**src/rtl/pkg_cpu.sv**
```systemverilog
// -----------------------------------------------------------------------------
// pkg_cpu
// Shared CPU-side definitions: access-size encoding, address width, and the
// types used by the memory bus controller (FSM state enum and the request
// record that travels through the skid buffer onto the memory bus).
// -----------------------------------------------------------------------------
package pkg_cpu;

    // Data access size as seen by the core and tb_memory
    localparam logic cpu_data_acc_sz_8  = 1'b0;
    localparam logic cpu_data_acc_sz_16 = 1'b1;

    // Byte address is cpu_addr_msb_pos+1 bits wide
    localparam int cpu_addr_msb_pos = 15;

    typedef enum logic [1:0] {
        MC_IDLE    = 2'd0,
        MC_DRIVE   = 2'd1,
        MC_CAPTURE = 2'd2,
        MC_RESP    = 2'd3
    } mem_ctrl_state_t;

    typedef struct packed {
        logic [cpu_addr_msb_pos:0] addr;
        logic [15:0]               wdata;
        logic                      sz;
        logic                      we;
    } mem_req_t;

endpackage

```
**src/rtl/cpu_mem_bus_ctrl_if.sv**
```systemverilog
// -----------------------------------------------------------------------------
// cpu_mem_bus_ctrl_if
// Bundles the three channels of the memory bus controller:
//   request  : req_valid/req_ready, req_addr, req_wdata, req_sz, req_we
//   response : rsp_valid/rsp_ready, rsp_rdata, rsp_was_write
//   memory   : mem_addr, mem_wdata, mem_sz, mem_we, mem_rdata
// Modports:
//   slave  - the controller (accepts requests, drives the memory bus)
//   master - the environment (core on the request side, memory on mem_*)
// -----------------------------------------------------------------------------
interface cpu_mem_bus_ctrl_if;
    import pkg_cpu::*;

    logic                      req_valid;
    logic                      req_ready;
    logic [cpu_addr_msb_pos:0] req_addr;
    logic [15:0]               req_wdata;
    logic                      req_sz;
    logic                      req_we;

    logic                      rsp_valid;
    logic                      rsp_ready;
    logic [15:0]               rsp_rdata;
    logic                      rsp_was_write;

    logic [cpu_addr_msb_pos:0] mem_addr;
    logic [15:0]               mem_wdata;
    logic                      mem_sz;
    logic                      mem_we;
    logic [15:0]               mem_rdata;

    modport slave (
        input  req_valid, req_addr, req_wdata, req_sz, req_we,
        output req_ready,
        output rsp_valid, rsp_rdata, rsp_was_write,
        input  rsp_ready,
        output mem_addr, mem_wdata, mem_sz, mem_we,
        input  mem_rdata
    );

    modport master (
        output req_valid, req_addr, req_wdata, req_sz, req_we,
        input  req_ready,
        input  rsp_valid, rsp_rdata, rsp_was_write,
        output rsp_ready,
        input  mem_addr, mem_wdata, mem_sz, mem_we,
        output mem_rdata
    );

endinterface

```
**src/rtl/mem_req_skid.sv**
```systemverilog
// -----------------------------------------------------------------------------
// mem_req_skid
// One-entry holding register for a mem_req_t with a full flag.
// Ports:
//   clk, reset  - clock, synchronous active-high reset
//   push        - store push_data (entry becomes full)
//   pop         - release the entry (ignored when push is also set, since the
//                 new data replaces the old one)
//   push_data   - request to store
//   head        - stored request
//   full        - entry currently holds a request
//   full_next   - value full will take after this edge, so the owner can
//                 register its ready/busy outputs without a cycle of lag
// -----------------------------------------------------------------------------
module mem_req_skid
    import pkg_cpu::*;
(
    input  logic     clk,
    input  logic     reset,
    input  logic     push,
    input  logic     pop,
    input  mem_req_t push_data,
    output mem_req_t head,
    output logic     full,
    output logic     full_next
);

    mem_req_t data_q, data_d;
    logic     full_q, full_d;

    always_comb begin
        data_d = data_q;
        full_d = full_q;
        if (push) begin
            data_d = push_data;
            full_d = 1'b1;
        end else if (pop) begin
            full_d = 1'b0;
        end
    end

    always_ff @(posedge clk) begin
        if (reset) begin
            data_q <= '0;
            full_q <= 1'b0;
        end else begin
            data_q <= data_d;
            full_q <= full_d;
        end
    end

    assign head      = data_q;
    assign full      = full_q;
    assign full_next = full_d;

endmodule

```
**src/rtl/cpu_mem_bus_ctrl.sv**
```systemverilog
// -----------------------------------------------------------------------------
// cpu_mem_bus_ctrl
// Memory access controller between the core's load/store/fetch port and
// tb_memory. One request is in flight at a time; it is held on mem_* for
// HOLD_CYCLES edges so that at least one of tb_memory's alternate-edge access
// slots sees it, then read data (or write completion) is returned on the
// response channel. A one-entry skid lets the core post the next request
// while the current one is in flight.
// Ports:
//   clk    - memory clock (shared with tb_memory)
//   reset  - synchronous, active-high
//   bus    - cpu_mem_bus_ctrl_if.slave (request, response, memory channels)
//   busy   - controller not idle or skid holding a request
// All outputs are registered.
// -----------------------------------------------------------------------------
module cpu_mem_bus_ctrl
    import pkg_cpu::*;
#(
    parameter int HOLD_CYCLES = 2
) (
    input  logic              clk,
    input  logic              reset,
    cpu_mem_bus_ctrl_if.slave bus,
    output logic              busy
);

    // tb_memory only accepts on every other edge, so a one-edge hold can
    // miss its slot entirely.
    generate
        if (HOLD_CYCLES < 2) begin : g_hold_check
            $error("cpu_mem_bus_ctrl: HOLD_CYCLES must be >= 2, got %0d", HOLD_CYCLES);
        end
    endgenerate

    localparam int            CW       = (HOLD_CYCLES < 2) ? 1 : $clog2(HOLD_CYCLES);
    localparam logic [CW-1:0] CNT_LOAD = CW'(HOLD_CYCLES - 1);

    mem_ctrl_state_t state_q, state_d;
    logic [CW-1:0]   cnt_q, cnt_d;
    mem_req_t        mem_req_q, mem_req_d;
    logic            cur_we_q, cur_we_d;       // we of the active request; mem_we drops before capture
    logic            req_ready_q, req_ready_d;
    logic            rsp_valid_q, rsp_valid_d;
    logic [15:0]     rsp_rdata_q, rsp_rdata_d;
    logic            rsp_was_write_q, rsp_was_write_d;
    logic            busy_q, busy_d;

    mem_req_t        in_req;
    mem_req_t        skid_head;
    logic            skid_push, skid_pop, skid_full, skid_full_next;
    logic            accept, rsp_hs;

    assign in_req = '{addr: bus.req_addr, wdata: bus.req_wdata, sz: bus.req_sz, we: bus.req_we};
    assign accept = bus.req_valid & req_ready_q;
    assign rsp_hs = rsp_valid_q & bus.rsp_ready;

    mem_req_skid u_skid (
        .clk       (clk),
        .reset     (reset),
        .push      (skid_push),
        .pop       (skid_pop),
        .push_data (in_req),
        .head      (skid_head),
        .full      (skid_full),
        .full_next (skid_full_next)
    );

    always_comb begin
        state_d         = state_q;
        cnt_d           = cnt_q;
        mem_req_d       = mem_req_q;
        cur_we_d        = cur_we_q;
        rsp_valid_d     = rsp_valid_q;
        rsp_rdata_d     = rsp_rdata_q;
        rsp_was_write_d = rsp_was_write_q;
        skid_push       = 1'b0;
        skid_pop        = 1'b0;

        case (state_q)
            MC_IDLE: begin
                if (accept) begin
                    mem_req_d = in_req;
                    cur_we_d  = in_req.we;
                    cnt_d     = CNT_LOAD;
                    state_d   = MC_DRIVE;
                end
            end

            MC_DRIVE: begin
                skid_push = accept;
                if (cnt_q == '0) begin
                    // Address/size stay put; only the write strobe retires
                    mem_req_d.we = 1'b0;
                    state_d      = MC_CAPTURE;
                end else begin
                    cnt_d = cnt_q - CW'(1);
                end
            end

            MC_CAPTURE: begin
                skid_push       = accept;
                rsp_valid_d     = 1'b1;
                rsp_was_write_d = cur_we_q;
                if (cur_we_q) begin
                    rsp_rdata_d = 16'h0000;
                end else if (mem_req_q.sz == cpu_data_acc_sz_8) begin
                    rsp_rdata_d = {8'h00, bus.mem_rdata[7:0]};
                end else begin
                    rsp_rdata_d = bus.mem_rdata;
                end
                state_d = MC_RESP;
            end

            MC_RESP: begin
                if (rsp_hs) begin
                    rsp_valid_d = 1'b0;
                    if (skid_full) begin
                        // req_ready is low while the skid is full, so no
                        // new request can arrive on this edge
                        skid_pop  = 1'b1;
                        mem_req_d = skid_head;
                        cur_we_d  = skid_head.we;
                        cnt_d     = CNT_LOAD;
                        state_d   = MC_DRIVE;
                    end else if (accept) begin
                        // Request arriving with the handshake goes straight
                        // onto the bus instead of parking in the skid
                        mem_req_d = in_req;
                        cur_we_d  = in_req.we;
                        cnt_d     = CNT_LOAD;
                        state_d   = MC_DRIVE;
                    end else begin
                        state_d = MC_IDLE;
                    end
                end else begin
                    skid_push = accept;
                end
            end

            default: state_d = MC_IDLE;
        endcase

        req_ready_d = (state_d == MC_IDLE) | ~skid_full_next;
        busy_d      = (state_d != MC_IDLE) | skid_full_next;
    end

    always_ff @(posedge clk) begin
        if (reset) begin
            state_q         <= MC_IDLE;
            cnt_q           <= '0;
            mem_req_q       <= '0;
            cur_we_q        <= 1'b0;
            req_ready_q     <= 1'b1;
            rsp_valid_q     <= 1'b0;
            rsp_rdata_q     <= 16'h0000;
            rsp_was_write_q <= 1'b0;
            busy_q          <= 1'b0;
        end else begin
            state_q         <= state_d;
            cnt_q           <= cnt_d;
            mem_req_q       <= mem_req_d;
            cur_we_q        <= cur_we_d;
            req_ready_q     <= req_ready_d;
            rsp_valid_q     <= rsp_valid_d;
            rsp_rdata_q     <= rsp_rdata_d;
            rsp_was_write_q <= rsp_was_write_d;
            busy_q          <= busy_d;
        end
    end

    assign bus.req_ready     = req_ready_q;
    assign bus.rsp_valid     = rsp_valid_q;
    assign bus.rsp_rdata     = rsp_rdata_q;
    assign bus.rsp_was_write = rsp_was_write_q;
    assign bus.mem_addr      = mem_req_q.addr;
    assign bus.mem_wdata     = mem_req_q.wdata;
    assign bus.mem_sz        = mem_req_q.sz;
    assign bus.mem_we        = mem_req_q.we;
    assign busy              = busy_q;

endmodule
```
**src/flat_wrapper.sv**
```systemverilog
// flat-port wrapper written by rule: the top's interface ports become plain ports
module cpu_mem_bus_ctrl_flat import pkg_cpu::*;
#(
    parameter int HOLD_CYCLES = 2
)
  (clk, reset, busy, bus_req_valid, bus_req_addr, bus_req_wdata, bus_req_sz, bus_req_we, bus_req_ready, bus_rsp_valid, bus_rsp_rdata, bus_rsp_was_write, bus_rsp_ready, bus_mem_addr, bus_mem_wdata, bus_mem_sz, bus_mem_we, bus_mem_rdata);
  cpu_mem_bus_ctrl_if bus_i ();
  input  logic clk;
  input  logic reset;
  output logic busy;
  input wire logic [$bits(bus_i.req_valid)-1:0] bus_req_valid;
  input wire logic [$bits(bus_i.req_addr)-1:0] bus_req_addr;
  input wire logic [$bits(bus_i.req_wdata)-1:0] bus_req_wdata;
  input wire logic [$bits(bus_i.req_sz)-1:0] bus_req_sz;
  input wire logic [$bits(bus_i.req_we)-1:0] bus_req_we;
  output wire logic [$bits(bus_i.req_ready)-1:0] bus_req_ready;
  output wire logic [$bits(bus_i.rsp_valid)-1:0] bus_rsp_valid;
  output wire logic [$bits(bus_i.rsp_rdata)-1:0] bus_rsp_rdata;
  output wire logic [$bits(bus_i.rsp_was_write)-1:0] bus_rsp_was_write;
  input wire logic [$bits(bus_i.rsp_ready)-1:0] bus_rsp_ready;
  output wire logic [$bits(bus_i.mem_addr)-1:0] bus_mem_addr;
  output wire logic [$bits(bus_i.mem_wdata)-1:0] bus_mem_wdata;
  output wire logic [$bits(bus_i.mem_sz)-1:0] bus_mem_sz;
  output wire logic [$bits(bus_i.mem_we)-1:0] bus_mem_we;
  input wire logic [$bits(bus_i.mem_rdata)-1:0] bus_mem_rdata;
  assign bus_i.req_valid = bus_req_valid;
  assign bus_i.req_addr = bus_req_addr;
  assign bus_i.req_wdata = bus_req_wdata;
  assign bus_i.req_sz = bus_req_sz;
  assign bus_i.req_we = bus_req_we;
  assign bus_req_ready = bus_i.req_ready;
  assign bus_rsp_valid = bus_i.rsp_valid;
  assign bus_rsp_rdata = bus_i.rsp_rdata;
  assign bus_rsp_was_write = bus_i.rsp_was_write;
  assign bus_i.rsp_ready = bus_rsp_ready;
  assign bus_mem_addr = bus_i.mem_addr;
  assign bus_mem_wdata = bus_i.mem_wdata;
  assign bus_mem_sz = bus_i.mem_sz;
  assign bus_mem_we = bus_i.mem_we;
  assign bus_i.mem_rdata = bus_mem_rdata;
  cpu_mem_bus_ctrl #(.HOLD_CYCLES(HOLD_CYCLES)) u_core (.clk(clk), .reset(reset), .bus(bus_i), .busy(busy));
endmodule
```
**config.mk**
```make
export PLATFORM = ihp-sg13g2
export DESIGN_NAME = cpu_mem_bus_ctrl_flat
export DESIGN_NICKNAME = d
export VERILOG_FILES = /design/src/rtl/pkg_cpu.sv /design/src/rtl/cpu_mem_bus_ctrl_if.sv /design/src/rtl/mem_req_skid.sv /design/src/rtl/cpu_mem_bus_ctrl.sv /design/src/flat_wrapper.sv
export SDC_FILE = /design/constraint.sdc
export NUM_CORES = 1
export LEC_CHECK = 0
export BUFFER_PORTS_ARGS = -buffer_cell sg13g2_buf_2
export CORE_MARGIN = 24
export CORE_UTILIZATION = 55
export CTS_BUF_LIST = sg13g2_buf_8
export DETAILED_ROUTE_END_ITERATION = 8
export PLACE_DENSITY = 0.83
export SLEW_MARGIN = 20
export SYNTH_ARGS = -nofsm -noshare
export SYNTH_HDL_FRONTEND = slang
export SYNTH_SLANG_ARGS = --single-unit
```
**constraint.sdc**
```tcl
create_clock -name clk -period 1.6 [get_ports clk]
set_clock_uncertainty 0.2 [all_clocks]
set_input_delay 0 -clock clk [delete_from_list [all_inputs] [get_ports clk]]
set_output_delay 0 -clock clk [all_outputs]
set_load 0.02 [all_outputs]
```
==> impl_metrics.env, run 1 <==
export IMPL_clock_latency_ns=0.23
export IMPL_synth_cell_types=26
export IMPL_first_global_vias=4367
export IMPL_violations="max-fanout violations"
export IMPL_initialDrtViolationCount=319
export IMPL_slew_headroom=0.857
export IMPL_final_cell_mix="buf_2 (113), dfrbpq_1 (93), tiehi (93)"
export IMPL_pre_cts_slack_ns=0.0994
export IMPL_globalRouteOverflowTotal=0
export IMPL_die_h_um=168
export IMPL_period_share=0.940
export IMPL_final_layout_size_suffix_gt1_frac=0.176
export IMPL_avgSynthCellArea_um2=17.2
export IMPL_initial_utilization=0.565
export IMPL_hold_violations=0
export IMPL_pin_count=108
export IMPL_max_freq_mhz=665
export IMPL_synth_cells=462
export IMPL_numPortBuffers=107
export IMPL_routed_wirelength_mm=19.2
export IMPL_yosysTopAreaCellShare=0.574
export IMPL_numCtsBuffers=17
export IMPL_hpwl_mm=13.7
export IMPL_dr_wl_metal4_mm=1.06
export IMPL_clk_path_buf_depth=2
export IMPL_grt_pass1_wl_mm=29.8
export IMPL_tns_ns=0
export IMPL_core_um2=14100
export IMPL_finalSetupViolations=0
export IMPL_ys_warn_count=1
export IMPL_fin_nets=807
export IMPL_crit_path_max_fanout=8
export IMPL_leakage_nw=275
export IMPL_required_ns=1.47
export IMPL_finalPower_mw=6.63
export IMPL_hold_class="flop to flop"
export IMPL_fp_dieArea_um2=28300
export IMPL_synthToLayoutAreaGrowth_pct=38.0
export IMPL_route_metal3_wl_mm=7.66
export IMPL_peakVddDrop_mv=6.82
export IMPL_worstSetupEndpointType="flop"
export IMPL_synth_area_um2=7940
export IMPL_grt_max_degree=17
export IMPL_rr_worst_depth=7
export IMPL_vias_per_cell=5.76
export IMPL_max_stage_delay_ns=0.24
export IMPL_crit_type="flop to flop"
export IMPL_clock_sinks=93
export IMPL_ys_seq_elements=93
export IMPL_drc_errors=0
export IMPL_multi_input_area_um2=2780
export IMPL_wl_per_cell_um=25.4
export IMPL_floorplan_rows=31
export IMPL_cts_setup_buffers=0
export IMPL_dr_total_vias=4343
export IMPL_setup_ws_ns=0.0958
export IMPL_cp_common_cell="buf_1"
export IMPL_fill_cells=563
export IMPL_drv_fanout=1
export IMPL_htreeDepth=4
export IMPL_rsz0062_at_grt="no"
export IMPL_crit_arrival_ns=1.38
export IMPL_power_density_nw_per_um2=605
export IMPL_register_area_um2=4560
export IMPL_startpoint_type="flop"
export IMPL_cpMaxStageDelayCell="dfrbpq_1"
export IMPL_nWellTaps=0
export IMPL_globalplace_congestion=0.551
export IMPL_clockRootBuffer="buf_8"
export IMPL_drt_metal2_wl_mm=10.4
export IMPL_final_max_slew_viol_count=0
export IMPL_crit_chain="nand3_1, buf_1, buf_2, buf_1, nand3b_1, o21ai_1, a221oi_1"
export IMPL_synth_seq_area_share=0.574
export IMPL_clk_pin_slew_ns=0.03
export IMPL_die_w_um=168
export IMPL_outcome="finished with violations"
export IMPL_grt_antenna_before_repair=0
export IMPL_yosys_area_top_type="dfrbpq_1"
export IMPL_cts_tree="done"
export IMPL_firstDrtPassIters=6
export IMPL_period_minus_slack_ns=1.50
export IMPL_maxCapViolCount=0
export IMPL_worst_pin_slew_ns=0.359
export IMPL_ant_nets=0
export IMPL_hold_depth=2
export IMPL_final_common_cell="buf_2"
export IMPL_n_antenna_cell=0
export IMPL_ys_top_cells_by_area="dfrbpq_1 (57%), nand2_1 (7.5%), a221oi_1 (6.2%)"
export IMPL_grt_use_total=0.0920
what timing repair did:
item                                    in CTS  in global routing
hold buffers                                53                  0
gates resized for setup                      0                  2
hold endpoints to repair                    92                  0
endpoints found under the setup margin       0                  1
worst paths after layout:
check | start | endpoint | slack (ns)
worst min register to register | u_core.bus.rsp_rdata[7] | u_core.bus.rsp_rdata[7] | 0.09
worst max register to register | u_core.u_skid.full | u_core.bus.mem_wdata[7] | 0.1
worst min-delay path | u_core.bus.rsp_rdata[7] | u_core.bus.rsp_rdata[7] | 0.09
worst max-delay path | u_core.u_skid.full | u_core.bus.mem_wdata[7] | 0.1
per-layer routing:
metal / global-route usage / share of wire
Metal5: 0 / 0
Metal4: 0.00221 / 0.055
Metal3: 0.131 / 0.40
Metal2: 0.249 / 0.54
sequential cells by signal, indices dropped and copies added (netlist names), 2 cells and up:
register / count
u_core.bus.mem_wdata: 16
u_core.bus.rsp_rdata: 16
u_core.u_skid.head: 34
u_core.state_q: 2
u_core.bus.mem_addr: 16
worst max-delay path: cells and delay by family, from the launching register on:
kind            cells  cell delay, ns
compound gates      2            0.23
buf+inv             3            0.46
flops               1            0.24
simple gates        2            0.22
through the flow:
| stage | cells | utilization | hold WS (ns) | cell area [um2] |
|---|---|---|---|---|
| final | 754 | 0.780 | 0.0948 | 11000 |
| after global routing | 754 | 0.780 | 0.105 | 11000 |
| after CTS | 754 | 0.779 | 0.0960 | 11000 |
| after detailed placement | 681 | 0.688 | -0.0293 | 9680 |
| after global placement | 681 | 0.688 | -0.0274 | 9680 |
| after floorplan | 554 | - | -0.0942 | 8610 |
final cells by class:
class / instances / share of cell area
clock buffer: 17 / 0.0366
clock inverter: 3 / 0.00149
inverter: 39 / 0.0194
multi-input combinational: 285 / 0.253
sequential: 93 / 0.416
tie: 93 / 0.0616
timing repair buffer: 224 / 0.212
power breakdown:
| group | internal [mW] | switching [mW] |
|---|---|---|
| clock network | 0.779 | 0.560 |
| registers | 3.70 | 0.152 |
| logic | 0.567 | 0.873 |
| total | 5.04 | 1.58 |
Yosys cell counts:
cell and n:
a221oi_1 34, a21oi_1 52, or2_1 1, and3_1 1
or3_1 1, buf_2 1, nor2b_1 1, tiehi 1
buf_8 2, nand2b_1 1, mux2_1 1, nor3_1 1
a22oi_1 11, buf_1 36, nor3_2 1, o21ai_1 40
nor2_1 10, and2_1 1, nand3_1 11, inv_1 39
a21o_1 1, nand3b_1 34, nand4_1 1, dfrbpq_1 93
nand2_1 82, buf_4 5
kinds of logic (layout without fill, tap and decap cells):
group,Yosys count,in the layout,share of synthesized area
mux,1,1,0.00228
buf+inv,83,283,0.0759
flops,93,93,0.574
simple gates,146,146,0.163
other cells,1,93,0.000914
compound gates,138,138,0.184
No activity file was read; power rests on OpenSTA's default activity.
==> run 2: changes to the inputs <==
--- a/config.mk
+++ b/config.mk
@@ -5,7 +5,7 @@
 export SDC_FILE = /design/constraint.sdc
 export NUM_CORES = 1
 export LEC_CHECK = 0
-export BUFFER_PORTS_ARGS = -buffer_cell sg13g2_buf_2
+export BUFFER_PORTS_ARGS = -buffer_cell sg13g2_buf_4
 export CORE_MARGIN = 24
 export CORE_UTILIZATION = 55
 export CTS_BUF_LIST = sg13g2_buf_8
==> run 2 against run 1 <==
The flow still finishes with violations (max-fanout violations). Via count is 1.7% lower. Register-to-register slack better by 0.02 ns. Largest power group unchanged. Flip-flop and latch count stayed put. Combinational power is 8% higher. Non-clock buffer count is 1 higher. Power is 2.0% higher. First-iteration DRC count is 0.94% lower. Critical endpoint is now u_core.bus.mem_addr[8]. Final cell count is 0.13% higher. Routed wire length is 3.6% lower. Critical path type unchanged.
==> impl_metrics.env, run 2 (same netlist as run 1, synthesis figures left out) <==
export IMPL_multi_input_area_um2=2780
export IMPL_cts_tree="done"
export IMPL_fp_dieArea_um2=28300
export IMPL_dp_cells=682
export IMPL_first_global_vias=4371
export IMPL_finalPower_mw=6.76
export IMPL_fin_nets=808
export IMPL_final_common_cell="buf_4"
export IMPL_min_from="u_core.u_skid.head[11]"
export IMPL_grt_pass1_wl_mm=29.1
export IMPL_period_minus_slack_ns=1.49
export IMPL_final_layout_size_suffix_gt1_frac=0.172
export IMPL_clk_path_buf_depth=2
export IMPL_r2r_setup_slack_ns=0.11
export IMPL_postPlaceCellArea_um2=10300
export IMPL_grt_max_degree=17
export IMPL_die_w_um=168
export IMPL_dr_total_vias=4271
export IMPL_firstDrtPassIters=5
export IMPL_grt_use_total=0.0895
export IMPL_max_freq_mhz=672
export IMPL_pin_count=108
export IMPL_hold_violations=0
export IMPL_tns_ns=0
export IMPL_globalRouteOverflowTotal=0
export IMPL_drv_fanout=1
export IMPL_min_to="u_core.u_skid.head[11]"
export IMPL_grt_busiest_layer="Metal2"
export IMPL_final_cell_mix="buf_4 (108), dfrbpq_1 (93), tiehi (93)"
export IMPL_crit_path_max_fanout=7
export IMPL_synthToLayoutAreaGrowth_pct=45.3
export IMPL_finalSetupViolations=0
export IMPL_critPathBufInv=3
export IMPL_cpMaxStageDelayCell="dfrbpq_1"
export IMPL_power_density_nw_per_um2=586
export IMPL_slew_headroom=0.867
export IMPL_initial_utilization=0.565
export IMPL_rr_worst_depth=7
export IMPL_numPortBuffers=107
export IMPL_die_h_um=168
export IMPL_r2r_end="u_core.bus.mem_addr[8]"
export IMPL_n_antenna_cell=0
export IMPL_violations="max-fanout violations"
export IMPL_hpwl_mm=13.6
export IMPL_vias_per_cell=5.66
export IMPL_rsz0062_at_grt="no"
export IMPL_p_clk_frac=0.198
export IMPL_clock_latency_ns=0.23
export IMPL_initialDrtViolationCount=316
export IMPL_cpLargestDelayFamily="buffers and inverters"
export IMPL_globalplace_congestion=0.545
export IMPL_period_share=0.929
export IMPL_leakage_nw=264
export IMPL_crit_chain="nand3_1, buf_1, buf_1, buf_1, nand3b_1, o21ai_1, a221oi_1"
export IMPL_reg2reg_from="u_core.u_skid.full"
export IMPL_core_um2=14100
export IMPL_wl_per_cell_um=24.4
export IMPL_htreeDepth=4
export IMPL_ant_nets=0
export IMPL_fill_cells=478
export IMPL_routed_wirelength_mm=18.5
export IMPL_largest_reg_flops=34
export IMPL_drc_errors=0
export IMPL_pwr_share_comb=0.231
export IMPL_worst_pin_slew_ns=0.334
export IMPL_required_ns=1.48
export IMPL_grtUsagemetal2=0.232
export IMPL_p_sw_mw=1.59
export IMPL_maxCapViolCount=0
export IMPL_floorplan_rows=31
export IMPL_crit_arrival_ns=1.37
export IMPL_peakVddDrop_mv=10.7
export IMPL_max_stage_delay_ns=0.24
export IMPL_outcome="finished with violations"
export IMPL_crit_type="flop to flop"
export IMPL_final_cells=755
export IMPL_seq_power_share=0.571
export IMPL_final_max_slew_viol_count=0
export IMPL_clk_pin_slew_ns=0.03
export IMPL_numCtsBuffers=17
export IMPL_nWellTaps=0
export IMPL_use_metal3=0.136
export IMPL_clock_sinks=93
export IMPL_clockRootBuffer="buf_8"
export IMPL_cts_setup_buffers=0
export IMPL_startpoint_type="flop"
export IMPL_internal_power_mw=5.17
export IMPL_cp_common_cell="buf_1"
export IMPL_final_area_um2=11500
export IMPL_worstSetupEndpointType="flop"
export IMPL_power_share_switching=0.235
export IMPL_hold_class="flop to flop"
export IMPL_hold_depth=2
export IMPL_grtUsagemetal4=0.00111
export IMPL_register_area_um2=4560
export IMPL_grt_antenna_before_repair=0
-- run 2: cell count changes in the layout (fill, tap and decap cells not counted), sizes merged --
| cell | before | now |
|---|---|---|
| buf | 188 | 189 |
-- run 2: power groups by stage --
stage | clock, mW | combinational (mW) | sequential (mW)
6_report | 1.34 | 1.56 | 3.86
5_1_grt | 1.44 | 1.71 | 3.89
4_1_cts | 1.36 | 1.54 | 3.86
3_5_place_dp | 0 | 1.45 | 3.89
3_3_place_gp | 0 | 1.41 | 3.87
2_1_floorplan | 0 | 0.727 | 3.98
-- run 2: repair_timing --
action	in CTS	in global routing
resized for setup	0	0
hold buffers	53	0
endpoints found under the hold margin	92	0
-- run 2: final cells by class --
cell class / instances / share of cell area
inverter: 39 / 0.0184
clock inverter: 3 / 0.00141
timing repair buffer: 225 / 0.252
clock buffer: 17 / 0.0347
tie: 93 / 0.0585
multi-input combinational: 285 / 0.241
sequential: 93 / 0.395
-- run 2: worst max path at each step --
stage	startpoint	end	slack [ns]	cells after the start
after floorplan	u_core.bus.rsp_valid	u_core.bus.mem_addr[0]	0.26	7
after global placement	u_core.bus.rsp_valid	u_core.u_skid.head[9]	0.22	6
after detailed placement	u_core.u_skid.full	u_core.bus.mem_addr[8]	0.14	7
after CTS	u_core.u_skid.full	u_core.bus.mem_wdata[3]	0.13	6
after global routing	u_core.u_skid.full	u_core.bus.mem_addr[10]	0.03	6
final	u_core.u_skid.full	u_core.bus.mem_addr[8]	0.11	7
-- run 2: stage by stage --
step,hold slack [ns],worst slack (ns),util
floorplan,-0.0942,0.264,-
global placement,-0.0255,0.222,0.730
detailed placement,-0.0212,0.143,0.730
CTS,0.0982,0.126,0.821
global route,0.111,0.0293,0.821
finish,0.102,0.113,0.821
-- run 2: metal layers --
metal / vias up / part of all wire / wire length [um]
Metal2: 1963 / 0.54 / 9920
Metal5: - / 0.00070 / 13
Metal4: 2 / 0.037 / 688
Metal1: 2171 / - / -
Metal3: 135 / 0.42 / 7840
-- run 2: worst min-delay path: cells and delay by family (launching register included) --
| kind | cells | cell delay, ns |
|---|---|---|
| compound gates | 1 | 0.05 |
| flops | 1 | 0.18 |
| simple gates | 1 | 0.04 |
